[src/rtl/ibex_pkg.sv]
// Shared types for the multiply/divide issue sequencer: unit operator codes,
// requester op codes, sequencer states and the op -> operator/signedness decode.
package ibex_pkg;

  typedef enum logic [1:0] {
    MD_OP_MULL = 2'b00,
    MD_OP_MULH = 2'b01,
    MD_OP_DIV  = 2'b10,
    MD_OP_REM  = 2'b11
  } md_op_e;

  typedef enum logic [2:0] {
    MD_REQ_MUL    = 3'd0,
    MD_REQ_MULH   = 3'd1,
    MD_REQ_MULHSU = 3'd2,
    MD_REQ_MULHU  = 3'd3,
    MD_REQ_DIV    = 3'd4,
    MD_REQ_DIVU   = 3'd5,
    MD_REQ_REM    = 3'd6,
    MD_REQ_REMU   = 3'd7
  } md_req_op_e;

  typedef enum logic [1:0] {
    SEQ_IDLE = 2'd0,
    SEQ_EXEC = 2'd1,
    SEQ_RESP = 2'd2
  } seq_state_e;

  typedef struct packed {
    md_op_e     op;
    logic [1:0] signed_mode;
  } md_decode_t;

  // signed_mode bit0 marks operand a as signed, bit1 marks operand b as signed.
  function automatic md_decode_t md_decode(input md_req_op_e req_op);
    md_decode_t dec;
    dec.op          = MD_OP_MULL;
    dec.signed_mode = 2'b00;
    case (req_op)
      MD_REQ_MUL:    begin dec.op = MD_OP_MULL; dec.signed_mode = 2'b00; end
      MD_REQ_MULH:   begin dec.op = MD_OP_MULH; dec.signed_mode = 2'b11; end
      MD_REQ_MULHSU: begin dec.op = MD_OP_MULH; dec.signed_mode = 2'b01; end
      MD_REQ_MULHU:  begin dec.op = MD_OP_MULH; dec.signed_mode = 2'b00; end
      MD_REQ_DIV:    begin dec.op = MD_OP_DIV;  dec.signed_mode = 2'b11; end
      MD_REQ_DIVU:   begin dec.op = MD_OP_DIV;  dec.signed_mode = 2'b00; end
      MD_REQ_REM:    begin dec.op = MD_OP_REM;  dec.signed_mode = 2'b11; end
      MD_REQ_REMU:   begin dec.op = MD_OP_REM;  dec.signed_mode = 2'b00; end
      default:       begin dec.op = MD_OP_MULL; dec.signed_mode = 2'b00; end
    endcase
    return dec;
  endfunction

endpackage

[src/rtl/ibex_multdiv_arb.sv]
// Two-way priority arbiter: core (bit0) normally wins, BIST (bit1) is forced
// through after STARVE_LIMIT consecutive core grants taken while it waited.
module ibex_multdiv_arb #(
  parameter int unsigned STARVE_LIMIT = 4
) (
  input  logic       clk_i,
  input  logic       rst_i,
  input  logic       arb_en_i,
  input  logic [1:0] req_valid_i,
  output logic [1:0] grant_o
);

  localparam int unsigned CNT_W = (STARVE_LIMIT > 0) ? $clog2(STARVE_LIMIT + 1) : 1;
  localparam logic [CNT_W-1:0] CNT_MAX = CNT_W'(STARVE_LIMIT);

  logic [CNT_W-1:0] starve_cnt_q, starve_cnt_d;
  logic             bist_wins;

  assign bist_wins = req_valid_i[1] && (!req_valid_i[0] || (starve_cnt_q == CNT_MAX));

  always_comb begin
    grant_o = '0;
    if (arb_en_i) begin
      if (bist_wins) begin
        grant_o = 2'b10;
      end else if (req_valid_i[0]) begin
        grant_o = 2'b01;
      end
    end
  end

  always_comb begin
    starve_cnt_d = starve_cnt_q;
    if (grant_o[1]) begin
      starve_cnt_d = '0;
    end else if (grant_o[0] && req_valid_i[1] && (starve_cnt_q != CNT_MAX)) begin
      starve_cnt_d = starve_cnt_q + 1'b1;
    end
  end

  always_ff @(posedge clk_i) begin
    if (rst_i) begin
      starve_cnt_q <= '0;
    end else begin
      starve_cnt_q <= starve_cnt_d;
    end
  end

endmodule

[src/rtl/ibex_multdiv_sequencer.sv]
// Issue controller in front of ibex_multdiv_fast: arbitrates core/BIST,
// drives the unit, owns its intermediate registers and returns the result.
module ibex_multdiv_sequencer
  import ibex_pkg::*;
#(
  parameter int unsigned STARVE_LIMIT   = 4,
  parameter int unsigned TIMEOUT_CYCLES = 63
) (
  input  logic             clk_i,
  input  logic             rst_i,
  input  logic [1:0]       req_valid_i,
  output logic [1:0]       req_ready_o,
  input  logic [1:0][2:0]  req_op_i,
  input  logic [1:0][31:0] req_a_i,
  input  logic [1:0][31:0] req_b_i,
  output logic [1:0]       rsp_valid_o,
  input  logic [1:0]       rsp_ready_i,
  output logic [31:0]      rsp_data_o,
  input  logic             data_ind_timing_i,
  output logic             mult_en_o,
  output logic             div_en_o,
  output logic             mult_sel_o,
  output logic             div_sel_o,
  output logic [1:0]       operator_o,
  output logic [1:0]       signed_mode_o,
  output logic [31:0]      op_a_o,
  output logic [31:0]      op_b_o,
  output logic             equal_to_zero_o,
  input  logic             valid_i,
  input  logic [31:0]      result_i,
  input  logic [33:0]      imd_val_d_i_0,
  input  logic [33:0]      imd_val_d_i_1,
  input  logic [1:0]       imd_val_we_i,
  output logic [33:0]      imd_val_q_o_0,
  output logic [33:0]      imd_val_q_o_1,
  output logic             busy_o,
  output logic             timeout_err_o,
  input  logic             err_clr_i
);

  localparam int unsigned WD_W = $clog2(TIMEOUT_CYCLES + 1);
  localparam logic [WD_W-1:0] WD_MAX = WD_W'(TIMEOUT_CYCLES);

  seq_state_e       state_q, state_d;
  logic             src_q, src_d;
  logic             is_div_q, is_div_d;
  logic             mult_sel_q, mult_sel_d;
  logic             div_sel_q, div_sel_d;
  md_op_e           operator_q, operator_d;
  logic [1:0]       signed_mode_q, signed_mode_d;
  logic [31:0]      op_a_q, op_a_d;
  logic [31:0]      op_b_q, op_b_d;
  logic [31:0]      rsp_data_q, rsp_data_d;
  logic [WD_W-1:0]  wd_cnt_q, wd_cnt_d;
  logic             timeout_err_q, timeout_err_d;
  logic [33:0]      imd_val_0_q, imd_val_0_d;
  logic [33:0]      imd_val_1_q, imd_val_1_d;

  logic [1:0]       grant;
  logic             grant_src;
  md_req_op_e       grant_op;
  md_decode_t       grant_dec;
  logic             unused_data_ind_timing;

  // The unit reads data_ind_timing directly; the sequencer only waits on valid_i.
  assign unused_data_ind_timing = data_ind_timing_i;

  ibex_multdiv_arb #(
    .STARVE_LIMIT(STARVE_LIMIT)
  ) u_arb (
    .clk_i       (clk_i),
    .rst_i       (rst_i),
    .arb_en_i    (state_q == SEQ_IDLE),
    .req_valid_i (req_valid_i),
    .grant_o     (grant)
  );

  assign grant_src = grant[1];
  assign grant_op  = md_req_op_e'(req_op_i[grant_src]);
  assign grant_dec = md_decode(grant_op);

  always_comb begin
    state_d       = state_q;
    src_d         = src_q;
    is_div_d      = is_div_q;
    mult_sel_d    = mult_sel_q;
    div_sel_d     = div_sel_q;
    operator_d    = operator_q;
    signed_mode_d = signed_mode_q;
    op_a_d        = op_a_q;
    op_b_d        = op_b_q;
    rsp_data_d    = rsp_data_q;
    wd_cnt_d      = wd_cnt_q;
    timeout_err_d = err_clr_i ? 1'b0 : timeout_err_q;
    imd_val_0_d   = imd_val_we_i[0] ? imd_val_d_i_0 : imd_val_0_q;
    imd_val_1_d   = imd_val_we_i[1] ? imd_val_d_i_1 : imd_val_1_q;

    case (state_q)
      SEQ_IDLE: begin
        if (|grant) begin
          src_d         = grant_src;
          is_div_d      = grant_op[2];
          mult_sel_d    = ~grant_op[2];
          div_sel_d     = grant_op[2];
          operator_d    = grant_dec.op;
          signed_mode_d = grant_dec.signed_mode;
          op_a_d        = req_a_i[grant_src];
          op_b_d        = req_b_i[grant_src];
          wd_cnt_d      = '0;
          state_d       = SEQ_EXEC;
        end
      end
      SEQ_EXEC: begin
        if (valid_i) begin
          rsp_data_d = result_i;
          state_d    = SEQ_RESP;
        end else if (wd_cnt_q != WD_MAX) begin
          // Counter parks at WD_MAX so the flag fires once and can then be cleared.
          wd_cnt_d = wd_cnt_q + 1'b1;
          if (wd_cnt_q == WD_MAX - 1'b1) begin
            timeout_err_d = 1'b1;
          end
        end
      end
      SEQ_RESP: begin
        if (rsp_ready_i[src_q]) begin
          state_d = SEQ_IDLE;
        end
      end
      default: begin
        state_d = SEQ_IDLE;
      end
    endcase
  end

  always_ff @(posedge clk_i) begin
    if (rst_i) begin
      state_q       <= SEQ_IDLE;
      src_q         <= 1'b0;
      is_div_q      <= 1'b0;
      mult_sel_q    <= 1'b0;
      div_sel_q     <= 1'b0;
      operator_q    <= MD_OP_MULL;
      signed_mode_q <= '0;
      op_a_q        <= '0;
      op_b_q        <= '0;
      rsp_data_q    <= '0;
      wd_cnt_q      <= '0;
      timeout_err_q <= 1'b0;
      imd_val_0_q   <= '0;
      imd_val_1_q   <= '0;
    end else begin
      state_q       <= state_d;
      src_q         <= src_d;
      is_div_q      <= is_div_d;
      mult_sel_q    <= mult_sel_d;
      div_sel_q     <= div_sel_d;
      operator_q    <= operator_d;
      signed_mode_q <= signed_mode_d;
      op_a_q        <= op_a_d;
      op_b_q        <= op_b_d;
      rsp_data_q    <= rsp_data_d;
      wd_cnt_q      <= wd_cnt_d;
      timeout_err_q <= timeout_err_d;
      imd_val_0_q   <= imd_val_0_d;
      imd_val_1_q   <= imd_val_1_d;
    end
  end

  assign req_ready_o     = grant;
  assign rsp_valid_o     = {(state_q == SEQ_RESP) && src_q, (state_q == SEQ_RESP) && !src_q};
  assign rsp_data_o      = rsp_data_q;
  assign mult_en_o       = (state_q == SEQ_EXEC) && !is_div_q;
  assign div_en_o        = (state_q == SEQ_EXEC) && is_div_q;
  assign mult_sel_o      = mult_sel_q;
  assign div_sel_o       = div_sel_q;
  assign operator_o      = operator_q;
  assign signed_mode_o   = signed_mode_q;
  assign op_a_o          = op_a_q;
  assign op_b_o          = op_b_q;
  assign equal_to_zero_o = (op_b_q == '0);
  assign imd_val_q_o_0   = imd_val_0_q;
  assign imd_val_q_o_1   = imd_val_1_q;
  assign busy_o          = (state_q != SEQ_IDLE);
  assign timeout_err_o   = timeout_err_q;

endmodule
[config.mk]
export PLATFORM = asap7
export DESIGN_NAME = ibex_multdiv_sequencer
export DESIGN_NICKNAME = d
export VERILOG_FILES = /design/src/rtl/ibex_pkg.sv /design/src/rtl/ibex_multdiv_arb.sv /design/src/rtl/ibex_multdiv_sequencer.sv
export SDC_FILE = /design/constraint.sdc
export NUM_CORES = 1
export LEC_CHECK = 0
export ABC_AREA = 1
export BUFFER_PORTS_ARGS = -buffer_cell BUFx2_ASAP7_75t_R
export CAP_MARGIN = 20
export CORE_UTILIZATION = 35
export CORNER = BC
export CTS_CLUSTER_DIAMETER = 10
export CTS_CLUSTER_SIZE = 8
export DETAILED_ROUTE_END_ITERATION = 8
export GPL_TIMING_DRIVEN = 0
export RECOVER_POWER = 25
export SLEW_MARGIN = 40
export SYNTH_ARGS = -nofsm -noshare
export SYNTH_HDL_FRONTEND = slang
export SYNTH_SLANG_ARGS = --single-unit
[constraint.sdc]
# times in ps, capacitances in fF
create_clock -name clk_i -period 430 [get_ports clk_i]
set_input_delay 64.5 -clock clk_i [delete_from_list [all_inputs] [get_ports clk_i]]
set_output_delay 64.5 -clock clk_i [all_outputs]
set_load 2 [all_outputs]
==> metrics.txt, run 1 <==
final wirelength ~3.4 mm; Fin Setup TNS 0 ps; vias 9799; clock slew at reported path FFs 14 ps; Clock Tree Root BUFx4; TritonRoute pass-1 iters 5; fin crit period 301 ps; endpoints failing setup 0; Starting Density 0.355; r2r endpoint u_arb.starve_cnt_q[1]$_SDFFE_PP0P_; IO Pins approximately 420; core area between 300 and 400 um^2; post-CTS sizing 0; worst setup margin about 130 ps; Internal Power 1.26 mW; RSZ-0062 raised after global routing false; Critical Path Start u_arb.starve_cnt_q[0]$_SDFFE_PP0P_; DRC 0; Clock Power Share 0.344; status finished clean; Worst slew margin 0.775; fin crit share 0.699; TritonCTS clock tree built; Post-Synthesis Cell Area 118 um^2; Die Wd about 20 um; hold path depth 2; Tot Pwr approximately 1.7 mW; IO Port Bufs 420; Syn Inst Count 937; Crit Path Max Fanout 10; Diodes inserted 0; Design Area, Final about 160 um^2; Comb power frac 0.235; WP data required about 370 ps; Routed Antenna Nets 0; Placer Congestion roughly 0.6; TritonCTS Sinks about 180; Syn Area/Cell about 0.13 um^2; Reg power frac 0.421; Leakage about 98 nW; syn nets roughly 1200; post-CTS setup buffer count 0; H-tree levels 4; CP startpoint kind flop; via/cell ratio between 6 and 7; die height roughly 20 um; setup slack, reg-to-reg 212 ps; max cap viols 0; Filler cells between 1500 and 2000; Max Clk Rate roughly 3300 MHz; CP endpoint kind output pin; global-route wire length before repair 5.03 mm; largest net degree at the start of global routing 17; Reg2Reg Depth 7; number of global-route vias before repair ~9600; Yosys Warn Count 1; Worst Path Arrival 236 ps; hold path startpoint rst_i; share of cells above drive strength 1 0.593; switching share of power 0.274; Routed WL per cell 2.20 um; sequential share of the synthesized area 0.451; all-layer global routing usage 0.0966; CTS Hold Bufs 0; placement-stage worst setup slack roughly 190 ps; max-slew violations 0; Num CTS Buffers 17; worst r2r src state_q[1]$_SDFFE_PP0P_; Yosys reg bits ~180; Worst-Margin Slew between 70 and 80 ps; row count 67; worst-case clock buffer depth 2; endpoints failing hold 0; Post-DP HPWL around 2.7 mm; Placed Area 152 um^2; nets@finish around 1600; 1st-iter DRT viols approximately 210; Hold Path Class input port to flop; grt ovf 0; Clock Latency Late Sink between 60 and 70 ps; final clock skew between 4 and 5 ps; Worst Path Class, Setup flop to output pin; Psw between 0.4 and 0.5 mW; P&R area growth vs syn 34.4%; Hold Path End state_q[0]$_SDFFE_PP0P_; Power Dens Cells 11000 mW/mm^2; worst vdd ir ~3.8 mV; Synth cell types 33; Die Footprint 414 um^2
[per-layer routing]
layer,global-route usage,routed length [um],vias up
M3,0.166,1350,700
M4,0.0729,616,220
M7,0,0,-
M5,0.0414,215,4
M6,0,0,0
M2,0.200,1170,4907
M1,-,-,3968
[critical path: stages, from the launching register on]
cell,delay (ps)
DFFHQNx1,49
NAND2x1,18
OAI21x1,27
NAND2x2,16
BUFx2,28
INVx4,11
BUFx2,18
[flip-flops by register name, summed over array words and instances (netlist names)]
| signal | count |
|---|---|
| imd_val_q_o_0 | 34 |
| imd_val_q_o_1 | 34 |
| op_a_o | 32 |
| op_b_o | 32 |
| rsp_data_o | 32 |
| wd_cnt_q | 6 |
| u_arb.starve_cnt_q | 3 |
| operator_o | 2 |
| signed_mode_o | 2 |
| state_q | 2 |
| mult_sel_o | 1 |
| src_q | 1 |
| timeout_err_o | 1 |
[power groups by stage]
stage | Sequential, mW | Combinational (mW) | Clock, mW
6_report | 0.732 | 0.408 | 0.598
5_1_grt | 0.734 | 0.428 | 0.625
4_1_cts | 0.733 | 0.412 | 0.607
3_5_place_dp | 0.752 | 0.411 | 0
3_3_place_gp | 0.752 | 0.410 | 0
2_1_floorplan | 0.750 | 0.270 | 0
[how the worst max path moves through the flow]
stage / endpoint
2_1_floorplan: signed_mode_o[0]$_SDFFE_PP0P_
3_3_place_gp: req_ready_o[1]
3_5_place_dp: req_ready_o[1]
4_1_cts: req_ready_o[1]
5_1_grt: req_ready_o[1]
6_report: req_ready_o[1]
[through the flow]
stage / std cells / util / hold WS [ps]
6_report: 1523 / 0.478 / 8.60
5_1_grt: 1523 / 0.478 / 4.09
4_1_cts: 1523 / 0.478 / 6.94
3_5_place_dp: 1491 / 0.460 / 37.4
3_3_place_gp: 1491 / 0.460 / 36.2
2_1_floorplan: 937 / - / 35.0
[cells by family (layout without fill, tap and decap cells)]
logic type,count (synthesis),in the layout,share of synthesized area
compound gates,362,362,0.319
simple gates,122,122,0.0974
xor+xnor,2,2,0.00273
flops,182,182,0.451
buf+inv,269,721,0.130
[cells in the final DEF (no fill, tap or decap)]
cell / n
AND2x2: 8
AND2x4: 2
AND3x1: 9
AND4x1: 11
AO21x1: 71
AO21x2: 1
AO22x1: 2
AO32x1: 49
AO32x2: 16
AOI21x1: 9
BUFx10: 16
BUFx12: 4
BUFx12f: 5
BUFx2: 473
BUFx24: 1
BUFx3: 7
BUFx4: 1
BUFx4f: 4
BUFx6f: 1
CKINVDCx5p33: 2
DFFHQNx1: 182
INVx1: 196
INVx3: 3
INVx4: 3
INVx5: 4
INVx6: 1
NAND2x1: 8
NAND2x2: 2
NAND3x1: 5
NOR2x1: 11
OA211x2: 1
OA21x2: 203
OAI21x1: 8
OAI22x1: 2
OR2x2: 64
OR3x1: 1
OR5x1: 1
XNOR2x2: 1
XOR2x2: 1
[cell type report]
| class | instances | area (um^2) | share of cell area |
|---|---|---|---|
| multi-input cells | 486 | 49.3 | 0.311 |
| clock inverters | 9 | 1.31 | 0.00829 |
| clock buffers | 23 | 4.86 | 0.0307 |
| plain buffers | 69 | 6.28 | 0.0397 |
| well taps | 134 | 3.91 | 0.0247 |
| flip-flops and latches | 182 | 53.1 | 0.335 |
| inverters | 200 | 8.91 | 0.0563 |
| repair buffers | 420 | 30.6 | 0.193 |
[Yosys cell counts]
| cell | count | share of area |
|---|---|---|
| XNOR2x2 | 1 | 0.0014 |
| OA211x2 | 1 | 0.00099 |
| OR5x1 | 1 | 0.00099 |
| INVx4 | 3 | 0.0022 |
| OA21x2 | 203 | 0.18 |
| AO32x1 | 49 | 0.049 |
| AO22x1 | 2 | 0.0022 |
| INVx1 | 195 | 0.072 |
| AND2x4 | 2 | 0.0025 |
| INVx2 | 1 | 0.00050 |
| OR3x1 | 1 | 0.00074 |
| AND3x1 | 9 | 0.0067 |
| NAND3x1 | 5 | 0.0068 |
| AO21x1 | 71 | 0.053 |
| OAI22x1 | 2 | 0.0025 |
| XOR2x2 | 1 | 0.0014 |
| OR2x2 | 64 | 0.048 |
| AND2x2 | 8 | 0.0059 |
| NAND2x2 | 2 | 0.0025 |
| AND4x1 | 11 | 0.0095 |
| DFFHQNx1 | 182 | 0.45 |
| BUFx3 | 7 | 0.0052 |
| BUFx12f | 5 | 0.011 |
| NAND2x1 | 8 | 0.0059 |
| INVx3 | 1 | 0.00062 |
| BUFx6f | 3 | 0.0037 |
| OAI21x1 | 8 | 0.0079 |
| BUFx2 | 51 | 0.032 |
| AO32x2 | 16 | 0.018 |
| AOI21x1 | 9 | 0.0089 |
| NOR2x1 | 11 | 0.0082 |
| AO21x2 | 1 | 0.00087 |
| BUFx4f | 3 | 0.0030 |
Power figures use the tool's default switching activity.
==> inputs of run 2 (changes only) <==
==> constraint.sdc (replaced) <==
# times in ps, capacitances in fF
create_clock -name clk_i -period 310 [get_ports clk_i]
set_input_delay 46.5 -clock clk_i [delete_from_list [all_inputs] [get_ports clk_i]]
set_output_delay 46.5 -clock clk_i [all_outputs]
set_load 2 [all_outputs]
==> metrics.txt, run 2 (synthesis gave the netlist of run 1 again) <==
Routed Antenna Nets 0 (unchanged); endpoints failing hold 0 (unchanged); Worst slew margin 0.772 (-0.00295); via/cell ratio 6.36 (-1.2%); worst setup margin 39.1 ps (-90.1 ps); Worst-Margin Slew 73.0 ps (+0.944 ps); Worst Path Class, Setup flop to output pin; IO Port Bufs 420 (unchanged); number of global-route vias before repair 10100 (+5.6%); worst vdd ir 5.21 mV (+37%); largest net degree at the start of global routing 17 (unchanged); CP peak stage delay 49 ps (about the same); Routed WL per cell 2.11 um (-4.1%); CP Cell Sequence NAND2x1 > OAI21x1 > NAND2x2 > BUFx6f > INVx4 > BUFx2; CP endpoint kind output pin; H-tree levels 4 (unchanged); die height 20.3 um (unchanged); CP startpoint kind flop; max-slew violations 0 (unchanged); 1st-iter DRT viols 195 (-5.8%); fin crit period 271 ps; grt ovf 0 (unchanged); post-CTS sizing 0 (unchanged); worst-case clock buffer depth 2 (unchanged); Clock Tree Root BUFx4; P&R area growth vs syn 40.8%; RSZ-0062 raised after global routing false; M3 routed WL 1.43 mm (+6.0%); vias 10300 (+5.4%); WL M4 542 um (-12%); Placer Congestion 0.585 (unchanged); Post-DP HPWL 2.67 mm (unchanged); post-CTS setup buffer count 0 (unchanged); Clock Latency Late Sink 64 ps (about the same); r2r endpoint op_a_o[25]$_SDFFE_PP0P_; Design Area, Final 166 um^2 (+4.7%); Critical Path Start u_arb.starve_cnt_q[0]$_SDFFE_PP0P_; M2 Use GR 0.216 (+0.0153); final std cells w/o fill 1625 (+6.7%); commonest non-fill, non-tap cell in the layout BUFx2; max cap viols 0 (unchanged); Power Dens Cells 14700 mW/mm^2 (+34%); Die Wd 20.3 um (unchanged); final wirelength 3.43 mm (+2.3%); setup slack, reg-to-reg 95 ps (-117 ps); status finished clean; Die Footprint 414 um^2 (unchanged); Worst Path Arrival 224 ps (-12 ps); fin crit share 0.874; row count 67 (unchanged); Hold Path Class input port to flop; Placed Area 152 um^2 (unchanged); Diodes inserted 0 (unchanged); IO Pins 424 (unchanged); Crit Path Max Fanout 10 (unchanged); clock slew at reported path FFs 14 ps (about the same); all-layer global routing usage 0.0989 (+0.00236); slowest CP cell DFFHQNx1; Worst Setup EP req_ready_o[1]; worst r2r src state_q[0]$_SDFFE_PP0P_; final clock skew 4.33 ps (+0.0670 ps); endpoints failing setup 0 (unchanged); global-route wire length before repair 5.21 mm (+3.5%); Fin Setup TNS 0 ps (unchanged); TritonCTS clock tree built; Starting Density 0.355 (unchanged); Placed Cells incl. Taps 1491 (unchanged); core area 331 um^2 (unchanged); CTS Hold Bufs 102 (+102); TritonCTS Sinks 182 (unchanged); nets@finish 1723 (+6.3%); M2 WL 1.25 mm (+7.0%); M4 usage 0.0584 (-0.0145); Max Clk Rate 3690 MHz; busiest grt layer M2; TritonRoute pass-1 iters 4 (-1); WP data required 264 ps (-102 ps); Num CTS Buffers 17 (unchanged); DRC 0 (unchanged); Reg2Reg Depth 10 (+3); Leakage 103 nW (+4.7%); most frequent cells in the layout BUFx2 (574), OA21x2 (203), INVx1 (196); share of cells above drive strength 1 0.621 (+0.0278); GR Layer Usage M3 0.176 (+0.00993); placement-stage worst setup slack 94.3 ps (-95.1 ps)
[run 2: cell count changes in the layout (fill, tap and decap cells not counted)]
cell and change:
BUFx2 +101, BUFx6f +1
[run 2: routing by layer]
metal,vias to the layer above,part of all wire
M7,-,0
M6,0,0
M5,2,0.060
M4,214,0.16
M3,723,0.42
M2,5218,0.36
M1,4172,-
[run 2: worst min path at each step]
stage                                    start                          to  slack, ps  cells after the start
global placement    operator_o[0]$_SDFFE_PP0P_  operator_o[0]$_SDFFE_PP0P_         36                      1
floorplan           operator_o[0]$_SDFFE_PP0P_  operator_o[0]$_SDFFE_PP0P_         35                      1
CTS                                      rst_i     state_q[0]$_SDFFE_PP0P_          2                      3
global route                             rst_i     state_q[0]$_SDFFE_PP0P_       -0.8                      3
finish                                   rst_i     state_q[0]$_SDFFE_PP0P_          3                      3
detailed placement  operator_o[0]$_SDFFE_PP0P_  operator_o[0]$_SDFFE_PP0P_         37                      1
[run 2: critical path, delay by kind of cell, from the launching register on]
| kind | cells | cell delay [ps] |
|---|---|---|
| simple gates | 2 | 36 |
| flops | 1 | 49 |
| compound gates | 1 | 27 |
| buf+inv | 3 | 43 |
[run 2: power by group]
| part | switching, mW | internal, mW |
|---|---|---|
| logic | 0.274 | 0.322 |
| registers | 0.0292 | 0.987 |
| clock network | 0.366 | 0.463 |
| total | 0.669 | 1.77 |
[run 2: metrics by stage]
step           hold slack (ps)  utilization  power [mW]
6_report                  3.32        0.501        2.44
5_1_grt                 -0.800        0.501        2.51
4_1_cts                   1.50        0.501        2.46
3_5_place_dp              37.4        0.460        1.61
3_3_place_gp              36.2        0.460        1.61
2_1_floorplan             35.0            -        1.41
[run 2: cell type report]
class | instances | area [um^2]
buffer | 69 | 6.36
clock buffer | 23 | 4.86
clock inverter | 9 | 1.31
fill | 1780 | 165
inverter | 200 | 8.91
multi-input combinational | 486 | 49.3
sequential | 182 | 53.1
tap | 134 | 3.91
timing repair buffer | 522 | 38.1
